$ cat config.mk
export PLATFORM = asap7
export DESIGN_NAME = shift_stage
export DESIGN_NICKNAME = d
export VERILOG_FILES = /design/src/rtl/shift_stage.sv
export SDC_FILE = /design/constraint.sdc
export NUM_CORES = 1
export LEC_CHECK = 0
export CAP_MARGIN = 20
export CORE_MARGIN = 1
export CORE_UTILIZATION = 40
export CORNER = WC
export DETAILED_ROUTE_END_ITERATION = 8
export DONT_BUFFER_PORTS = 1
export GPL_ROUTABILITY_DRIVEN = 0
export GPL_TIMING_DRIVEN = 0
export PLACE_DENSITY = 0.57
export SLEW_MARGIN = 20
export SYNTH_ARGS = -nofsm -noshare
export SYNTH_HDL_FRONTEND = slang
export SYNTH_HIERARCHICAL = 1
export SYNTH_MINIMUM_KEEP_SIZE = 0
export SYNTH_SLANG_ARGS = --single-unit
$ cat constraint.sdc
# times in ps, capacitances in fF
create_clock -name clk -period 705 [get_ports clk]
set_clock_uncertainty 15 [all_clocks]
set_input_delay 70.5 -clock clk [delete_from_list [all_inputs] [get_ports clk]]
set_output_delay 70.5 -clock clk [all_outputs]
set_load 1 [all_outputs]
$ cat src/rtl/shift_stage.sv
// Multi-pass shift stage: logical-left / arithmetic-right by 0-31 using a 0-15 Shifter per pass.
// Latency: 2 edges (amount 0-15 or rotate), 3 edges (16-30), 4 edges (31), counting the accept edge.
// Backpressure: result parks in HOLD until out_ready; a new request is taken in HOLD only with out_ready.
// Optional feature: define SHIFT_ROTATE_EN to add a single-pass rotate (in_rotate, amount in_amount[3:0]).

// Combinational 16-bit shifter, 0-15 positions per pass: left fills zeros, right replicates bit 15.
module Shifter (
   input  logic [15:0] shift_string,
   input  logic [3:0]  shift_amount,
   input  logic        left,
   output logic [15:0] r
);
   logic signed [15:0] sra;

   // Compute the arithmetic right shift in its own signed variable so the sign fill is kept.
   assign sra = $signed(shift_string) >>> shift_amount;
   assign r   = left ? (shift_string << shift_amount) : sra;
endmodule

module shift_stage #(
   parameter int DATA_W = 16,
   parameter int AMT_W  = 5
) (
   input  logic              clk,
   input  logic              reset,
   input  logic              in_valid,
   output logic              in_ready,
   input  logic [DATA_W-1:0] in_data,
   input  logic [AMT_W-1:0]  in_amount,
   input  logic              in_left,
   input  logic              in_rotate,
   output logic              out_valid,
   input  logic              out_ready,
   output logic [DATA_W-1:0] out_data,
   output logic              busy
);
   typedef enum logic [1:0] {IDLE, SHIFT, HOLD} state_t;

   state_t            state_q, state_d;
   logic [DATA_W-1:0] work_q, work_d;
   logic [AMT_W-1:0]  rem_q, rem_d;
   logic              dir_q, dir_d;
   logic [3:0]        step;
   logic [AMT_W-1:0]  rem_after;
   logic [DATA_W-1:0] shf_r;
   logic              accept;

`ifdef SHIFT_ROTATE_EN
   logic                rot_q, rot_d;
   logic [2*DATA_W-1:0] rot_l, rot_r;
   logic [DATA_W-1:0]   rot_res;

   // Rotate by the low four amount bits, computed locally on a doubled copy of the operand.
   always_comb begin
      rot_l   = {work_q, work_q} << rem_q[3:0];
      rot_r   = {work_q, work_q} >> rem_q[3:0];
      rot_res = dir_q ? rot_l[2*DATA_W-1:DATA_W] : rot_r[DATA_W-1:0];
   end
`else
   logic unused_rotate;
   assign unused_rotate = in_rotate;
`endif

   // Each pass shifts by at most 15, the widest step the Shifter supports.
   assign step      = (rem_q > AMT_W'(15)) ? 4'd15 : rem_q[3:0];
   assign rem_after = rem_q - AMT_W'(step);

   Shifter u_shifter (
      .shift_string (work_q),
      .shift_amount (step),
      .left         (dir_q),
      .r            (shf_r)
   );

   // Ready is suppressed while reset is held so nothing is taken during reset.
   assign in_ready  = !reset && ((state_q == IDLE) || ((state_q == HOLD) && out_ready));
   assign accept    = in_valid && in_ready;
   assign out_valid = (state_q == HOLD);
   assign out_data  = work_q;
   assign busy      = (state_q != IDLE);

   // Next-state logic: shift passes in SHIFT, park in HOLD, accept new work from IDLE or draining HOLD.
   always_comb begin
      state_d = state_q;
      work_d  = work_q;
      rem_d   = rem_q;
      dir_d   = dir_q;
`ifdef SHIFT_ROTATE_EN
      rot_d   = rot_q;
`endif
      case (state_q)
         SHIFT: begin
`ifdef SHIFT_ROTATE_EN
            if (rot_q) begin
               work_d  = rot_res;
               rem_d   = '0;
               state_d = HOLD;
            end else
`endif
            begin
               work_d = shf_r;
               rem_d  = rem_after;
               if (rem_after == '0) state_d = HOLD;
            end
         end
         HOLD: begin
            if (out_ready) state_d = IDLE;
         end
         default: ;
      endcase
      // Accept overrides the HOLD drain so back-to-back requests skip IDLE.
      if (accept) begin
         work_d  = in_data;
         rem_d   = in_amount;
         dir_d   = in_left;
         state_d = SHIFT;
`ifdef SHIFT_ROTATE_EN
         rot_d   = in_rotate;
`endif
      end
   end

   // State and datapath registers, cleared asynchronously so a reset discards any operation.
   always_ff @(posedge clk or posedge reset) begin
      if (reset) begin
         state_q <= IDLE;
         work_q  <= '0;
         rem_q   <= '0;
         dir_q   <= 1'b0;
`ifdef SHIFT_ROTATE_EN
         rot_q   <= 1'b0;
`endif
      end else begin
         state_q <= state_d;
         work_q  <= work_d;
         rem_q   <= rem_d;
         dir_q   <= dir_d;
`ifdef SHIFT_ROTATE_EN
         rot_q   <= rot_d;
`endif
      end
   end
endmodule
* After elaboration in Yosys (flattened, before gate mapping)
Cells that the tools add are included.
Word-level totals: register bits after elaboration 24, bits of input ports 27, output and inout port bits 19, logic and storage cells 33
Operators by class: add/subtract/negate cells 1, magnitude comparators 1, eq/ne operators 4, shift-type cells 2, mux-type cells 10, reductions and logical operators 11
Operator list (number):
- $mux W16 | 3
- $shl A16 B4 Y16 | 1
- $sshr A16 B4 Y16 | 1
- $mux W5 | 2
- $mux W2 | 3
- $gt A5 B4 Y1 const B | 1
- $logic_not A5 Y1 | 1
- $sub A5 B4 Y5 | 1
- $mux W4 | 1
- $pmux W2 S2 | 1
- $reduce_bool A2 Y1 | 2
- $logic_and A1 B1 Y1 | 3
- $ne A3 B1 Y1 const B | 1
- $ne A3 B3 Y1 const B | 1
- $reduce_and A3 Y1 | 1
- $reduce_bool A3 Y1 | 1
- $eq A2 B1 Y1 const B | 1
- $eq A2 B2 Y1 const B | 1
- $logic_not A2 Y1 | 1
- $logic_not A1 Y1 | 1
- $logic_or A1 B1 Y1 | 1

* Longest topological paths before layout
depth in word-level cells 7, mapped depth 13, gate-level depth less buffers 9

* Cells and area by module
Netlist, hierarchy kept.
Modules (own cells, without submodules):
- Shifter | times used 1, cells an instance 248, area an instance 24.815 µm², sequential area each 0.000 µm²
- shift_stage | times used 1, cells an instance 165, area an instance 21.024 µm², sequential area each 9.098 µm²

* Worst setup path after synthesis
OpenSTA, ideal clock, no wires.
path type register -> register, start point register rem_q[4], end point register work_q[10] (netlist: out_data[10]), library setup time 34.2 ps, arrival time 532.8 ps, data required time 655.8 ps, slack 123.0 ps, stages on the path, launching flop included 12, buffers on the path 2, period minus slack after synthesis 582.0 ps, cell sequence DFFASRHQNx1 BUFx2 NAND2x1 BUFx3 NOR2x1 AO21x1 AO222x2 OA211x2 AOI21x1 AND3x1 AO21x1 OA21x2
Between the ends: word-level cells in the longest chain between the ends 6, elaborated cells between the ends (all ways) 7, those cells by class order compare (1); shift (2); mux (4)
RTL lines:
- start: declaration | RTL line 41 | logic [AMT_W-1:0] rem_q, rem_d;
- start signal: assignment | RTL line 136 | rem_q <= rem_d;
- $gt A5 B4 Y1 * | RTL line 65 | assign step = (rem_q > AMT_W'(15)) ? 4'd15 : rem_q[3:0];
- $mux W4 * | RTL line 65
- via step[1] | RTL line 43 | logic [3:0] step;
- $sshr A16 B4 Y16 or $shl A16 B4 Y16 (tied branches) | RTL line 16, 17
- $mux W16 * | RTL line 17 | assign r = left ? (shift_string << shift_amount) : sra;
- via shf_r[10] | RTL line 45 | logic [DATA_W-1:0] shf_r;
- $mux W16 * | RTL line 91 | case (state_q)
- $mux W16 * | RTL line 112 | if (accept) begin
- end signal: assignment | RTL line 135 | work_q <= work_d;
- end: declaration | RTL line 40 | logic [DATA_W-1:0] work_q, work_d;
Mark *: on every way through the listed nets, which the timed path passes. The rest lies on a longest branch. The select of a mux whose other input is x is not followed. A chain may end at the register's enable or synchronous reset.

* Worst setup path after layout
start point register rem_q[4], end point register work_q[9] (netlist: out_data[9])
Same word-level chain as after synthesis.

==> results.py <==
metrics = {
    "place": {
        "hpwl_um": 1038,
        "place_inst": 515,
        "port_buffers": 0,
        "placed_area_um2": 49.34,
    },
    "setup_path": {
        "cp.arrival_ps": 720,
        "critPathLaunchType": "flop",
        "critPathCaptureType": "flop",
        "critPathMaxFanout": 10,
        "path_class": "flop to flop",
        "required_ps": 765,
    },
    "detailed_routing": {
        "num_vias": 4394,
        "first_pass_iters": 4,
        "wl_per_cell_um": 2.433,
        "wirelength_um": 1331,
        "viasPerCell": 8.033,
        "m2_length_um": 445,
        "drc": 0,
        "m3_length_um": 660,
        "drtAntennaViolNets": 0,
        "m4_length_um": 179,
        "initialDrtViolationCount": 197,
    },
    "synthesis": {
        "ys_seq_area_share_pct": 19.85,
        "synth_area_leaders": "DFFASRHQNx1 (20%), OA211x2 (11%), AO21x1 (9.7%)",
        "synth_seq_cells": 24,
        "syn_inst": 413,
        "synth_top_area_share_pct": 19.85,
        "synth_area_um2": 45.84,
        "synth.distinct_cells": 32,
        "avgSynthCellArea_um2": 0.1110,
        "yosysWarnings": 33,
        "yosysTopAreaCell": "DFFASRHQNx1",
    },
    "global_routing": {
        "grt_max_degree": 16,
        "first_global_vias": 3782,
        "grt_overflow_total": 0,
        "grt.total_usage_pct": 9.683,
        "grt_pass1_wl_um": 1999,
    },
    "power_and_ir_drop": {
        "p_seq_share_pct": 46.5,
        "power_frac_clock_pct": 42.0,
        "power.switching_uw": 12.63,
        "p_per_area_nw_per_um2": 786.8,
        "comb_power_share_pct": 11.5,
        "p_int_uw": 27.32,
        "ir_worst_vdd_mv": 0.5219,
        "p_sw_share_pct": 31.01,
        "power_leakage_uw": 0.7784,
    },
    "final_layout": {
        "final_area_um2": 51.76,
        "drive_gt1_share_pct": 42.64,
        "area_growth_pct": 12.91,
        "finish.utilization_pct": 46.21,
        "nets": 497,
        "final_cells": 547,
        "diodes": 0,
    },
    "clock_tree": {
        "cts_sinks": 24,
        "cts_tree": "done",
        "cts_buffers": 3,
        "clk_pin_slew_worst_paths_ps": 45,
        "cts_buffer_depth": 2,
        "cts_resized": 0,
        "htreeDepth": 1,
        "post-cts-setup-buffers": 0,
        "ctsRootBufferMaster": "BUFx4",
        "ctsHoldBuffers": 19,
        "insertion_delay_ps": 81,
    },
    "timing": {
        "worstMarginPinSlew_ps": 130.4,
        "rsz0062_at_grt": "false",
        "hold_slack_ps": 2.332,
        "post-route-min-period_ps": 659.5,
        "setup_violations": 0,
        "finalSetupTns_ps": 0,
        "slew_headroom_pct": 59.26,
        "fmaxAchievable_mhz": 1516,
        "timing.final.crit_share_pct": 93.55,
        "hold_viol": 0,
        "final_max_slew_viol_count": 0,
    },
    "die": {
        "io_pins": 46,
        "start_util_pct": 40.92,
        "fp.dieW_um": 12.71,
        "coreArea_um2": 112.0,
        "die_h_um": 12.71,
        "die-area_um2": 161.4,
        "rows": 39,
    },
    "status": {
        "status": "finished clean",
    },
    "run": {
        "max-cap-violations": 0,
    },
    "worst_hold_path": {
        "min_path_type": "input pin to flop",
    },
}
worst max-delay path, cell delays in order, from the launching register on:
cell and delay, ps:
DFFASRHQNx1 103, BUFx2 60, NAND2x1 49, BUFx3 61, BUFx2 63, AOI21x1 29
AO21x1 43, AO222x2 65, AO221x1 57, AND3x1 32, AO21x1 34, OA21x2 37
cell usage in the layout (no fill, tap or decap), types with 4 or more instances in the layout:
| cell | count |
|---|---|
| BUFx2 | 56 |
| AO21x1 | 51 |
| INVx1 | 46 |
| OA211x2 | 45 |
| OR2x2 | 29 |
| OA21x2 | 29 |
| NAND2x1 | 25 |
| DFFASRHQNx1 | 24 |
| TIEHIx1 | 24 |
| AND3x1 | 22 |
| AND2x2 | 16 |
| NOR2x1 | 16 |
| AOI21x1 | 10 |
| AO221x1 | 10 |
| AOI211x1 | 9 |
| OR3x1 | 8 |
| BUFx3 | 6 |
| OAI21x1 | 6 |
| AOI22x1 | 4 |
| AO222x2 | 4 |
kinds of logic after synthesis:
family	count (synthesis)	synth area share [%]
buffers and inverters	86	11.29
other	1	0.09542
flip-flops	24	19.85
AND/OR/NAND/NOR	122	23.54
AO/OA/AOI/OAI	180	45.23
flip-flops by register name, summed over array words and instances (netlist names):
signal	count
out_data	16
rem_q	5
state_q	2
dir_q	1
Yosys cell counts:
cell and instances:
AO21x1 51, INVx1 47, OA211x2 45, OA21x2 29
OR2x2 29, BUFx2 28, NAND2x1 25, DFFASRHQNx1 24
AND3x1 22, AND2x2 16, NOR2x1 16, AO221x1 10
AOI21x1 10, AOI211x1 9, OR3x1 8, BUFx3 6
OAI21x1 6, AO222x2 4, AOI22x1 4, AO32x1 3
BUFx6f 3, OAI22x1 3, OR4x1 3, AO211x2 2
INVx2 2, OA22x2 2, AND4x1 1, AND5x1 1
AO22x1 1, AOI221x1 1, OR5x1 1, TIEHIx1 1
worst paths after layout:
kind | start | to | slack (ps) | cells past startpoint
max reg2reg | rem_q[4] | out_data[9] | 45 | 11
min | in_amount[1] | rem_q[1] | 2 | 3
max in group asynchronous | reset | out_data[9] | 631 | 3
max | rem_q[4] | out_data[9] | 45 | 11
min in group asynchronous | reset | rem_q[2] | 8 | 3
min reg2reg | rem_q[4] | state_q[1] | 96 | 2
area by class of cell:
cell class	instances	area [um^2]
buffer	37	3.003
clock buffer	3	0.3062
clock inverter	1	0.07290
fill	621	60.26
inverter	49	2.187
multi-input combinational	302	31.52
sequential	24	9.098
tap	78	2.274
tie	24	1.050
timing repair buffer	29	2.245
layer usage:
layer | part of all wire, % | GRT usage (%) | up-vias
M2 | 33 | 20.34 | 2362
M5 | 3.5 | 2.219 | 0
M3 | 50 | 20.38 | 406
M6 | 0 | 0 | 0
M1 | - | - | 1569
M4 | 13 | 4.150 | 57
M7 | 0 | 0 | -
stage by stage:
stage / total power (uW) / setup slack (ps)
finish: 40.73 / 45.50
global route: 42.04 / 37.75
CTS: 40.47 / 58.35
detailed placement: 22.26 / 67.06
global placement: 21.95 / 65.89
floorplan: 21.80 / 123.0
power by group through the flow:
stage	clock network (uW)	registers, uW	logic (uW)
finish	17.1	18.9	4.68
floorplan	0	19.6	2.20
global placement	0	19.6	2.34
global route	18.2	18.9	4.92
detailed placement	0	19.6	2.67
CTS	17.5	18.9	4.02
(Power assumes the default switching activity.)
